==> src/rtl/acc_requantizer.sv <==
// Requantizes wide MAC accumulator results (rounding shift, optional ReLU, saturation)
// and buffers them in a show-ahead FIFO so a stalled consumer never stalls the MAC.
module acc_requantizer #(
  parameter int unsigned ACCW   = 40,
  parameter int unsigned OW     = 16,
  parameter bit          SIGNED = 1'b0,
  parameter int unsigned DEPTH  = 4
) (
  input  logic                     clk,
  input  logic                     rst,
  input  logic                     in_valid,
  input  logic [ACCW-1:0]          in_acc,
  input  logic [5:0]               shift,
  input  logic                     relu_en,
  output logic                     out_valid,
  input  logic                     out_ready,
  output logic [OW-1:0]            out_data,
  output logic                     sat_flag,
  output logic                     ovf,
  input  logic                     clr_ovf,
  output logic [$clog2(DEPTH):0]   level
);

  localparam int unsigned AW       = $clog2(DEPTH);
  localparam logic [5:0]  ShiftMax = 6'(ACCW - 1);
  localparam logic [AW:0] LevelMax = (AW + 1)'(DEPTH);

  // S1: rounding right shift, one guard bit above ACCW so the rounding add cannot wrap
  logic [5:0]    shamt;
  logic [ACCW:0] acc_ext, rnd, sum;
  logic [ACCW:0] s1_r_d, s1_r_q;
  logic          s1_valid_q;

  always_comb begin
    shamt   = (shift > ShiftMax) ? ShiftMax : shift;
    acc_ext = {SIGNED & in_acc[ACCW-1], in_acc};
    rnd     = '0;
    if (shamt != 6'd0) rnd[shamt - 6'd1] = 1'b1;
    sum = acc_ext + rnd;
    if (SIGNED) s1_r_d = $unsigned($signed(sum) >>> shamt);
    else        s1_r_d = sum >> shamt;
  end

  // S2: ReLU and saturation; ReLU zeroing is not counted as saturation
  logic [OW-1:0] s2_data_d, s2_data_q;
  logic          s2_sat_d, s2_sat_q;
  logic          s2_valid_q;

  always_comb begin
    s2_data_d = s1_r_q[OW-1:0];
    s2_sat_d  = 1'b0;
    if (SIGNED) begin
      if (relu_en && s1_r_q[ACCW]) begin
        s2_data_d = '0;
      end else if (s1_r_q[ACCW:OW-1] != {(ACCW - OW + 2){s1_r_q[ACCW]}}) begin
        s2_sat_d  = 1'b1;
        s2_data_d = s1_r_q[ACCW] ? {1'b1, {(OW - 1){1'b0}}} : {1'b0, {(OW - 1){1'b1}}};
      end
    end else if (|s1_r_q[ACCW:OW]) begin
      s2_sat_d  = 1'b1;
      s2_data_d = '1;
    end
  end

  // Output FIFO
  logic [OW-1:0] mem_q [DEPTH];
  logic [AW-1:0] wr_ptr_d, wr_ptr_q, rd_ptr_d, rd_ptr_q;
  logic [AW:0]   level_d, level_q;
  logic          ovf_d, ovf_q;
  logic          pop, push, drop, full;

  always_comb begin
    full     = (level_q == LevelMax);
    pop      = out_valid & out_ready;
    push     = s2_valid_q & (~full | pop);
    drop     = s2_valid_q & full & ~pop;
    wr_ptr_d = wr_ptr_q + AW'(push);
    rd_ptr_d = rd_ptr_q + AW'(pop);
    level_d  = level_q + (AW + 1)'(push) - (AW + 1)'(pop);
    ovf_d    = ovf_q;
    if (drop)         ovf_d = 1'b1;
    else if (clr_ovf) ovf_d = 1'b0;
  end

  always_ff @(posedge clk) begin
    if (rst) begin
      s1_valid_q <= 1'b0;
      s1_r_q     <= '0;
      s2_valid_q <= 1'b0;
      s2_data_q  <= '0;
      s2_sat_q   <= 1'b0;
      wr_ptr_q   <= '0;
      rd_ptr_q   <= '0;
      level_q    <= '0;
      ovf_q      <= 1'b0;
    end else begin
      s1_valid_q <= in_valid;
      s1_r_q     <= s1_r_d;
      s2_valid_q <= s1_valid_q;
      s2_data_q  <= s2_data_d;
      s2_sat_q   <= s2_sat_d;
      wr_ptr_q   <= wr_ptr_d;
      rd_ptr_q   <= rd_ptr_d;
      level_q    <= level_d;
      ovf_q      <= ovf_d;
    end
  end

  always_ff @(posedge clk) begin
    if (!rst && push) mem_q[wr_ptr_q] <= s2_data_q;
  end

  assign out_valid = (level_q != '0);
  assign out_data  = out_valid ? mem_q[rd_ptr_q] : '0;
  assign sat_flag  = s2_valid_q & s2_sat_q;
  assign ovf       = ovf_q;
  assign level     = level_q;

endmodule
==> config.mk <==
export PLATFORM = ihp-sg13g2
export DESIGN_NAME = acc_requantizer
export DESIGN_NICKNAME = d
export VERILOG_FILES = /design/src/rtl/acc_requantizer.sv
export SDC_FILE = /design/constraint.sdc
export NUM_CORES = 1
export LEC_CHECK = 0
export ABC_AREA = 0
export CAP_MARGIN = 40
export CELL_PAD_IN_SITES_DETAIL_PLACEMENT = 2
export CELL_PAD_IN_SITES_GLOBAL_PLACEMENT = 2
export CORE_MARGIN = 20
export CORE_UTILIZATION = 40
export DETAILED_ROUTE_END_ITERATION = 16
export DONT_BUFFER_PORTS = 1
export PLACE_DENSITY_LB_ADDON = 0.1
export SLEW_MARGIN = 25
export SYNTH_ARGS = -nofsm -noshare
export SYNTH_HDL_FRONTEND = slang
export SYNTH_SLANG_ARGS = --single-unit
==> constraint.sdc <==
create_clock -name clk -period 2.9 [get_ports clk]
set_input_delay 0.29 -clock clk [delete_from_list [all_inputs] [get_ports clk]]
set_output_delay 0.29 -clock clk [all_outputs]
set_load 0.02 [all_outputs]
==> ihp-sg13g2_excerpts/config.mk <==
# Some lines of ihp-sg13g2/config.mk
# A value set with ?= is a default, which the design's own settings replace.
export DONT_USE_CELLS += \
sg13g2_lgcp_1 \
sg13g2_sighold \
sg13g2_slgcp_1 \
sg13g2_dfrbp_2
export CORE_MARGIN ?= 17.5
export PLACE_DENSITY ?= 0.65
export MIN_ROUTING_LAYER    ?= Metal2
export MAX_ROUTING_LAYER    ?= Metal5
==> ihp-sg13g2_excerpts/tech.lef <==
# Some lines of ihp-sg13g2/lef/sg13g2_tech.lef
LAYER Metal2
  TYPE ROUTING ;
  DIRECTION VERTICAL ;
  PITCH 0.48 ;
  WIDTH 0.20 ;
END Metal2
LAYER Metal3
  TYPE ROUTING ;
  DIRECTION HORIZONTAL ;
  PITCH 0.42 ;
  WIDTH 0.20 ;
END Metal3
LAYER Metal4
  TYPE ROUTING ;
  DIRECTION VERTICAL ;
  PITCH 0.48 ;
  WIDTH 0.20 ;
END Metal4
LAYER Metal5
  TYPE ROUTING ;
  DIRECTION HORIZONTAL ;
  PITCH 0.42 ;
  WIDTH 0.20 ;
END Metal5
# Some lines of ihp-sg13g2/lef/sg13g2_stdcell.lef
SITE CoreSite
  CLASS CORE ;
  SIZE 0.48 BY 3.78 ;
END CoreSite
==> ihp-sg13g2_excerpts/setRC.tcl <==
# Some lines of ihp-sg13g2/setRC.tcl
# Resistance in kohm and capacitance in pF, per um of wire. Final timing uses extracted values instead.
set_layer_rc -layer Metal2 -resistance 2.53519E-03 -capacitance 1.69121E-04
set_layer_rc -layer Metal3 -resistance 1.54329E-03 -capacitance 1.82832E-04
set_layer_rc -layer Metal4 -resistance 6.31424E-04 -capacitance 1.66454E-04
set_layer_rc -layer Metal5 -resistance 6.84051E-04 -capacitance 8.57431E-05
set_wire_rc -signal -resistance 2.07259E-03 -capacitance 1.73072E-04
set_wire_rc -clock -resistance 2.48603E-03 -capacitance 1.44812E-04
==> ihp-sg13g2_excerpts/cells.lib <==
/* Excerpt of the cell library that the flow read, with its values unchanged. It holds, for a
   selection of cell families, the type with the most total area after synthesis of the first run.
   Some cells of the worst setup path after layout of the first run are included. Some of that
   path's arcs have their delay table, in full. Where several tables fit an arc's edges, the slowest
   sets its delay; tables that set no delay on this path are left out. Everything else is left out.
   */
/* ihp-sg13g2/lib/sg13g2_stdcell_typ_1p20V_25C.lib */
library (sg13g2_stdcell_typ_1p20V_25C) {
  delay_model : table_lookup;
  capacitive_load_unit (1,pf);
  leakage_power_unit : "1pW";
  time_unit : "1ns";
  voltage_unit : "1V";
  nom_temperature : 25;
  nom_voltage : 1.2;
  operating_conditions (sg13g2_stdcell_typ_1p20V_25C) {
    process : 1;
    temperature : 25;
    voltage : 1.2;
  }
  lu_table_template (TIMING_DELAY_7x7ds1) {
    variable_1 : input_net_transition;
    variable_2 : total_output_net_capacitance;
  }
  cell (sg13g2_a21oi_1) {
    area : 9.072;
    cell_leakage_power : 114.477;
    pin (Y) {
      direction : "output";
      function : "!((A1*A2)+B1)";
      max_capacitance : 0.3;
    }
    pin (A1) {
      direction : "input";
      capacitance : 0.00301392;
    }
    pin (A2) {
      direction : "input";
      capacitance : 0.00304949;
    }
    pin (B1) {
      direction : "input";
      capacitance : 0.00287829;
    }
  }
  cell (sg13g2_a221oi_1) {
    area : 14.5152;
    pin (Y) {
      direction : "output";
      function : "!((A1*A2)+(B1*B2)+C1)";
      max_capacitance : 0.3;
      timing () {
        related_pin : "B1";
        timing_sense : negative_unate;
        timing_type : combinational;
        when : "(A1 * !A2 * B2 * !C1)";
        cell_fall (TIMING_DELAY_7x7ds1) {
          index_1 ("0.0186, 0.0966, 0.174, 0.3294, 0.6408, 1.263, 2.5074");
          index_2 ("0.001, 0.0234, 0.039, 0.0648, 0.108, 0.18, 0.3");
          values ( \
            "0.0456987, 0.140543, 0.204977, 0.311165, 0.488858, 0.783945, 1.27583", \
            "0.0772352, 0.182867, 0.247744, 0.354006, 0.531577, 0.826971, 1.31864", \
            "0.0973099, 0.22022, 0.288454, 0.39594, 0.573366, 0.868583, 1.36089", \
            "0.125271, 0.279726, 0.35872, 0.474954, 0.656384, 0.951571, 1.4426", \
            "0.164035, 0.369101, 0.468489, 0.607673, 0.810948, 1.11896, 1.61198", \
            "0.214233, 0.495308, 0.626451, 0.807252, 1.05676, 1.41303, 1.94152", \
            "0.276867, 0.662791, 0.844992, 1.08689, 1.41815, 1.86809, 2.49803" \
          );
        }
      }
    }
    pin (A1) {
      direction : "input";
      capacitance : 0.00296655;
    }
    pin (A2) {
      direction : "input";
      capacitance : 0.00300247;
    }
    pin (B1) {
      direction : "input";
      capacitance : 0.00292453;
    }
    pin (B2) {
      direction : "input";
      capacitance : 0.00302059;
    }
    pin (C1) {
      direction : "input";
      capacitance : 0.0028559;
    }
  }
  cell (sg13g2_buf_1) {
    area : 7.2576;
    cell_leakage_power : 110.317;
    pin (X) {
      direction : "output";
      function : "A";
      max_capacitance : 0.3;
    }
    pin (A) {
      direction : "input";
      capacitance : 0.00226339;
    }
  }
  cell (sg13g2_dfrbpq_1) {
    area : 48.9888;
    cell_leakage_power : 510.516;
    pin (Q) {
      direction : "output";
      function : "IQ";
      max_capacitance : 0.3;
    }
    pin (CLK) {
      direction : "input";
      capacitance : 0.00276968;
    }
    pin (D) {
      direction : "input";
      capacitance : 0.00141962;
    }
    pin (RESET_B) {
      direction : "input";
      capacitance : 0.00508666;
    }
    ff (IQ,IQN) {
      clear : "RESET_B'";
      clocked_on : "CLK";
      next_state : "D";
    }
  }
  cell (sg13g2_mux2_1) {
    area : 18.144;
    cell_leakage_power : 246.339;
    pin (X) {
      direction : "output";
      function : "(!S*A0)+(S*A1)";
      max_capacitance : 0.3;
    }
    pin (A0) {
      direction : "input";
      capacitance : 0.00278055;
    }
    pin (A1) {
      direction : "input";
      capacitance : 0.00288461;
    }
    pin (S) {
      direction : "input";
      capacitance : 0.00505031;
    }
  }
  cell (sg13g2_nor2b_1) {
    area : 9.072;
    pin (Y) {
      direction : "output";
      function : "!(A+!B_N)";
      max_capacitance : 0.3;
      timing () {
        related_pin : "B_N";
        timing_sense : positive_unate;
        timing_type : combinational;
        cell_rise (TIMING_DELAY_7x7ds1) {
          index_1 ("0.0186, 0.0966, 0.174, 0.3294, 0.6408, 1.263, 2.5074");
          index_2 ("0.001, 0.0234, 0.039, 0.0648, 0.108, 0.18, 0.3");
          values ( \
            "0.0718906, 0.203199, 0.292994, 0.441362, 0.689935, 1.10338, 1.79305", \
            "0.105429, 0.236985, 0.327056, 0.475574, 0.724119, 1.13847, 1.82787", \
            "0.126989, 0.258726, 0.348764, 0.49739, 0.746092, 1.15988, 1.85035", \
            "0.15766, 0.290193, 0.380441, 0.529099, 0.777586, 1.19165, 1.88131", \
            "0.199678, 0.335331, 0.425212, 0.574097, 0.822785, 1.23694, 1.92687", \
            "0.257633, 0.399417, 0.489182, 0.638048, 0.887326, 1.3009, 1.99071", \
            "0.33249, 0.488753, 0.578974, 0.728364, 0.977157, 1.39116, 2.08124" \
          );
        }
      }
    }
    pin (A) {
      direction : "input";
      capacitance : 0.00292348;
    }
    pin (B_N) {
      direction : "input";
      capacitance : 0.00226593;
    }
  }
  cell (sg13g2_xnor2_1) {
    area : 14.5152;
    cell_leakage_power : 194.767;
    pin (Y) {
      direction : "output";
      function : "!(A^B)";
      max_capacitance : 0.3;
    }
    pin (A) {
      direction : "input";
      capacitance : 0.00562179;
    }
    pin (B) {
      direction : "input";
      capacitance : 0.00508831;
    }
  }
}
# The excerpt's cells in the synthesized netlist of the first run
# synth_cell_usage
cell_type,n,area_um2
dfrbpq_1,132,6466.5
mux2_1,123,2231.7
buf_1,130,943.5
xnor2_1,63,914.5
a21oi_1,99,898.1
a221oi_1,41,595.1
nor2b_1,45,408.2
other types (34),960,10233.7
all cells,1593,22691.4

# Cell delays on the worst setup path of the routed design of the first run
# With extracted wires. A load is pins plus wire; the timer also models wire resistance, so a delay can differ from the table's value at that load.
# layout_path_start
kind,input to register
port_arrival_ns,0.2900
# layout_path_arcs
cell_type,pins,edges,input_wire_delay_ns,in_slew_ns,load_pF,arc_delay_ns,t_out_ns
nor2b_1,B_N to Y,rise to rise,0.0049,0.0099,0.0270,0.2202,0.5152
nand3_1,C to Y,rise to fall,0.0003,0.2337,0.0228,0.2632,0.7787
buf_1,A to X,fall to fall,0.0003,0.2192,0.0031,0.1190,0.8980
buf_1,A to X,fall to fall,0.0000,0.0276,0.0038,0.0633,0.9613
a221oi_1,A2 to Y,fall to rise,0.0000,0.0220,0.0067,0.1707,1.1320
a21o_1,B1 to X,rise to rise,0.0001,0.1625,0.0140,0.1454,1.2775
nor3_1,B to Y,rise to fall,0.0002,0.0697,0.0098,0.0699,1.3475
a21oi_1,A2 to Y,fall to rise,0.0001,0.0555,0.0065,0.1011,1.4487
buf_2,A to X,rise to rise,0.0001,0.0864,0.0346,0.1400,1.5888
a21o_1,A1 to X,rise to rise,0.0014,0.0806,0.0232,0.1791,1.7694
buf_2,A to X,rise to rise,0.0003,0.1038,0.0253,0.1334,1.9031
a221oi_1,B1 to Y,rise to fall,0.0001,0.0629,0.0094,0.1016,2.0048
xnor2_1,B to Y,fall to fall,0.0001,0.1152,0.0130,0.1594,2.1644
a221oi_1,B2 to Y,fall to rise,0.0002,0.1018,0.0154,0.2678,2.4323
buf_1,A to X,rise to rise,0.0001,0.2518,0.0035,0.1259,2.5583
mux2_1,A1 to X,rise to rise,0.0000,0.0332,0.0183,0.1367,2.6950
nand2_1,B to Y,rise to fall,0.0003,0.0877,0.0086,0.0922,2.7875
nand2_1,B to Y,fall to rise,0.0001,0.0876,0.0046,0.0621,2.8497
o21ai_1,A2 to Y,rise to fall,0.0000,0.0447,0.0163,0.1141,2.9638
# layout_capture
arrival_ns,2.9642
required_ns,3.1179
setup_slack_ns,0.1537

==> flow_metrics.tcl, run 1 <==
set metrics [dict create \
    p_switching_w 0.001322 \
    start_util 0.4075 \
    hold_violations 0 \
    clock_sinks 132 \
    crit_chain "nor2b_1 -> nand3_1 -> buf_1 -> buf_1 -> a221oi_1 -> a21o_1 -> nor3_1 -> a21oi_1 -> buf_2 -> a21o_1 -> buf_2 -> a221oi_1 -> xnor2_1 -> a221oi_1 -> buf_1 -> mux2_1 -> nand2_1 -> nand2_1 -> o21ai_1" \
    grt_pass1_vias 13810 \
    fanout_violations 1 \
    utilization 0.4822 \
    yosysUniqueCellTypes 41 \
    clk_pin_slew_ns 0.03 \
    ys.flop_type "dfrbpq_1" \
    drv_cap 0 \
    path_buf_inv 5 \
    p_seq_frac 0.451 \
    num_vias 13180 \
    critical_path_class "input pin to flop" \
    p_leak_nw 1884 \
    fin_ws_ns 0.1537 \
    synth.area.top_cells "dfrbpq_1 (28%), mux2_1 (9.8%), mux4_1 (5.2%)" \
    ys_ff_latch 132 \
    violations "max-fanout violations" \
    outcome "complete, but fails checks" \
    post-route-period-util 0.9470 \
    gr-total-overflow 0 \
    drive_gt1_frac 0.07365 \
    crit_path_max_fanout 19 \
    grt_max_degree 53 \
    powerDensity_nw_per_um2 230.1 \
    yosysTopAreaCell "dfrbpq_1" \
    min_path_type "input pin to flop" \
    ir_drop_mv 5.441 \
    drt-initial-drc-count 707 \
    rsz0062_at_grt "yes" \
    syn-cell-area_um2 22690 \
    max_freq_ghz 0.3641 \
    slowest_stage "a221oi_1" \
    worstSkewPairLatency_ns 0.36 \
    drt_first_pass_iters 4 \
    pre_cts_ws_ns -0.2185 \
    syn_avg_cell_area_um2 14.25 \
    post-route-drc-count 0 \
    row_count 62 \
    grt_pass1_wl_um 105600 \
    cts_tree "built" \
    slew_viol_final 0 \
    drt-total-wl_um 70720 \
    required_ns 3.12 \
    core_area_um2 55680 \
    antenna_found_initial 0 \
    gp_congestion 0.4888 \
    max_stage_delay_ns 0.27 \
    slew_headroom 0.8016 \
    final_common_cell "buf_1" \
    finalCriticalPeriod_ns 2.746 \
    yosys_warnings 1 \
    tightest_slew_ns 0.4975 \
    dp_hpwl_um 56000 \
    worstSetupEndpointType "flop" \
    die_w_um 278.2 \
    setup_viol 0 \
    cts_max_path_buffers 3 \
    portBuffers 0 \
    syn-instance-count 1593 \
    ios 74 \
    critPathArrivalTime_ns 2.96 \
    synth.top_cell.area_share 0.2850 \
    cts_root_buf "buf_8" \
    combinationalPowerShare 0.176 \
    tapCellCount 0 \
    die_area_um2 77390 \
    finClkSkew_ns 0.009974 \
    cts_htree_levels 5 \
    most-common-layout-cells "buf_1 (386), dfrbpq_1 (132), tiehi (132)" \
    nets 2073 \
    ant_nets 0 \
    ys_seq_area_frac 0.2850 \
    antenna_cells 0 \
    routedWlPerCell_um 34.96 \
    synthToLayoutAreaGrowth_pct 18.33 \
    numCtsBuffers 49 \
    p_clk_frac 0.374 \
    detail_route.vias_per_cell 6.514 \
    grt_usage 0.1187 \
    p_int_w 0.004855 \
    crit_path_start_kind "input pin" \
    power_w 0.006179 \
    sw_frac_of_total 0.2140 \
    die_h_um 278.2 \
    cp_top_family "compound AO/OA/AOI/OAI gates" \
]
## sequential cells by signal, indices dropped and copies added (netlist names)
name and count:
wr_ptr_q 2, mem_q 64, s2_data_q 16, rd_ptr_q 2, level 3, s2_sat_q 1, s1_valid_q 1, ovf 1
s1_r_q 41, s2_valid_q 1
## synthesized netlist by cell type (2+ instances only)
cell type / instances
nor3_1: 69
nand2_1: 102
nand3b_1: 15
nand2b_1: 37
and2_1: 43
a221oi_1: 41
nor2_1: 119
and3_1: 17
o21ai_1: 91
buf_2: 43
nor2b_2: 2
buf_1: 130
a21oi_2: 6
nor2b_1: 45
or3_1: 9
mux4_1: 31
dfrbpq_1: 132
inv_2: 3
nand4_1: 36
a21oi_1: 99
buf_4: 24
nor3_2: 7
nor2_2: 2
and4_1: 9
mux2_1: 123
nor4_1: 26
or4_1: 7
a22oi_1: 35
inv_1: 44
nand3_1: 55
or2_1: 25
buf_8: 12
xnor2_1: 63
xor2_1: 21
a21o_1: 63
nor4_2: 2
## final cells by class
class	count	area (um^2)
clock buffer	49	1504
sequential	132	6467
fill	3776	28830
inverter	47	261.3
timing repair buffer	455	3589
multi-input combinational	1203	14040
tie	133	965.3
clock inverter	4	21.77
## what timing repair did
| action | in CTS | in global routing |
|---|---|---|
| hold buffers | 3 | 0 |
| endpoints found under the setup margin | 0 | 26 |
| gates resized for setup | 0 | 14 |
| setup buffers | 0 | 10 |
| endpoints found under the hold margin | 11 | 0 |
## power groups by stage
stage / Combinational [W] / Sequential (W) / Clock (W)
6_report: 0.00109 / 0.00278 / 0.00231
5_1_grt: 0.00118 / 0.00280 / 0.00242
4_1_cts: 0.00107 / 0.00279 / 0.00233
3_5_place_dp: 0.00105 / 0.00279 / 0
3_3_place_gp: 0.00101 / 0.00278 / 0
2_1_floorplan: 0.000788 / 0.00276 / 0
## worst paths after layout
path	start	to	slack (ns)	depth (start not counted)
max	shift[3]	s1_r_q[5]	0.15	19
min	rst	s1_r_q[0]	0.007	1
max reg2reg	level[0]	mem_q[2][12]	0.99	7
min reg2reg	s1_valid_q	s2_valid_q	0.26	1
## cells by family after synthesis
logic type,count (synthesis),share of synthesized area
other cells,2,0.0006397
flops,132,0.2850
compound gates,335,0.1580
buf+inv,256,0.09811
xor+xnor,84,0.05373
mux,155,0.1513
simple gates,629,0.2532
## stage by stage
stage	hold slack [ns]	TNS (ns)	cells	area, um^2
after floorplan	0.2464	0	1724	23640
after global placement	0.2550	-1.464	1956	25120
after detailed placement	0.2548	-4.548	1956	25120
after CTS	0.01079	0	2012	26700
after global routing	0.004285	-0.04595	2023	26850
final	0.006668	0	2023	26850
## routing by layer
| layer | routed length, um | GRT usage | vias to the layer above |
|---|---|---|---|
| Metal5 | 0 | 0 | - |
| Metal4 | 2161 | 0.002844 | 0 |
| Metal3 | 28770 | 0.1719 | 286 |
| Metal2 | 39790 | 0.3159 | 6428 |
| Metal1 | - | - | 6463 |
Note: power is estimated with default switching activity, not from simulation.
==> run 2, diff against run 1 <==
--- a/config.mk
+++ b/config.mk
@@ -9,7 +9,7 @@
 export CAP_MARGIN = 40
 export CELL_PAD_IN_SITES_DETAIL_PLACEMENT = 2
 export CELL_PAD_IN_SITES_GLOBAL_PLACEMENT = 2
-export CORE_MARGIN = 20
+export CORE_MARGIN = 22
 export CORE_UTILIZATION = 40
 export DETAILED_ROUTE_END_ITERATION = 16
 export DONT_BUFFER_PORTS = 1
==> flow_metrics.tcl, run 2 (synthesis results as in run 1) <==
set metrics [dict create \
    finClkSkew_ns 0.009901 \
    placed_cell_area_um2 25270 \
    cts_htree_levels 5 \
    grt-busiest-layer "Metal2" \
    worstSkewPairLatency_ns 0.37 \
    clk_pin_slew_ns 0.02 \
    fin_cells 2037 \
    ios 74 \
    clock_sinks 132 \
    drive_gt1_frac 0.07560 \
    largestRegisters "mem_q (64), s1_r_q (41), s2_data_q (16)" \
    p_leak_nw 1881 \
    cp_top_family "compound AO/OA/AOI/OAI gates" \
    ant_nets 0 \
    die_area_um2 79630 \
    outcome "complete, but fails checks" \
    most-common-layout-cells "buf_1 (394), dfrbpq_1 (132), tiehi (132)" \
    die_w_um 282.2 \
    nets 2087 \
    cp_common_cell "buf_1" \
    grtUsagemetal2 0.3064 \
    ir_drop_mv 7.856 \
    synthToLayoutAreaGrowth_pct 18.92 \
    whs_ns 0.002281 \
    violations "max-fanout violations" \
    fanout_violations 1 \
    top_register "mem_q" \
    detail_route.vias_per_cell 6.481 \
    max_stage_delay_ns 0.24 \
    grt_util_metal4 0.002148 \
    portBuffers 0 \
    tightest_slew_ns 0.5925 \
    finalSetupTns_ns 0 \
    gr-total-overflow 0 \
    routedWlPerCell_um 34.66 \
    gp_congestion 0.5000 \
    worstSetupEndpointType "flop" \
    final_common_cell "buf_1" \
    use_metal3 0.1637 \
    critical_path_class "input pin to flop" \
    grt_pass1_vias 13950 \
    drt_first_pass_iters 8 \
    start_util 0.4067 \
    antenna_found_initial 0 \
    slew_headroom 0.7637 \
    drv_cap 0 \
    largest_register_ffs 64 \
    max_freq_ghz 0.3745 \
    finalCriticalPeriod_ns 2.670 \
    post-route-drc-count 0 \
    cts_tree "built" \
    tapCellCount 0 \
    drt-total-wl_um 70600 \
    hold_violations 0 \
    setup_viol 0 \
    drt-initial-drc-count 813 \
    min_path_type "input pin to flop" \
    place_inst 1969 \
    row_count 62 \
    slew_viol_final 0 \
    core_area_um2 55800 \
    cts_max_path_buffers 3 \
    utilization 0.4836 \
    powerDensity_nw_per_um2 229.1 \
    grt_pass1_wl_um 106000 \
    crit_chain "o21ai_1 -> buf_2 -> and2_1 -> buf_1 -> nor2_1 -> a21oi_1 -> a21oi_1 -> a21oi_2 -> a21oi_2 -> buf_1 -> o21ai_1 -> buf_1 -> buf_1 -> a221oi_1 -> nand3b_1 -> or4_1 -> buf_1 -> a22oi_1 -> nand2_1 -> a21oi_1" \
    num_vias 13200 \
    rsz0062_at_grt "yes" \
    fillers 3788 \
    antenna_cells 0 \
    dp_hpwl_um 56600 \
    design_area_um2 26990 \
    grt_max_degree 53 \
    path_buf_inv 6 \
    numCtsBuffers 49 \
    cts_root_buf "buf_8" \
    crit_path_max_fanout 31 \
    critPathArrivalTime_ns 2.90 \
    crit_path_start_kind "input pin" \
    die_h_um 282.2 \
    post-route-period-util 0.9208 \
    required_ns 3.13 \
    grt_usage 0.1141 \
    slowest_stage "or4_1" \
]
run 2: cell count changes in the layout (fill, tap and decap cells not counted), moves of 2 or more:
cell    before  now
buf_2       47   49
buf_4       15   18
buf_1      386  394
nor3_1      68   65
nor3_2       8   11
nor4_1      23   25
nor4_2       5    3
run 2: final timing paths:
path                                  from           to  slack [ns]  cells past startpoint
worst max-delay path              shift[4]   s1_r_q[15]        0.23                     20
worst min-delay path                   rst    s1_r_q[2]       0.002                      1
worst max register to register    level[0]  mem_q[0][7]        0.88                      7
worst min register to register  s1_valid_q   s2_valid_q        0.27                      1
run 2: repair_timing:
action,in CTS,in global routing
hold endpoints to repair,11,0
setup buffers,0,10
hold buffers,3,0
resized for setup,0,8
setup endpoints to repair,0,12
run 2: layer usage:
metal	wire length, um	share of wire
Metal2	39600	0.56
Metal4	2438	0.035
Metal3	28560	0.40
Metal5	0	0
run 2: cell type report:
type | instances | area [um^2] | share of cell area
flip-flops and latches | 132 | 6467 | 0.2396
clock inverters | 4 | 21.77 | 0.0008068
repair buffers | 469 | 3732 | 0.1383
clock buffers | 49 | 1504 | 0.05574
inverters | 47 | 261.3 | 0.009682
tie cells | 133 | 965.3 | 0.03577
multi-input cells | 1203 | 14030 | 0.5201
run 2: power by group:
part           switching, W  internal [W]
Sequential        0.0000778       0.00270
Clock              0.000673       0.00164
Combinational      0.000568      0.000525
Total               0.00132       0.00486
run 2: per-stage QoR:
step	setup slack, ns	power, W
2_1_floorplan	0.2332	0.003548
3_3_place_gp	-0.08545	0.003804
3_5_place_dp	-0.1888	0.003848
4_1_cts	0.1738	0.006190
5_1_grt	-0.006505	0.006397
6_report	0.2296	0.006183
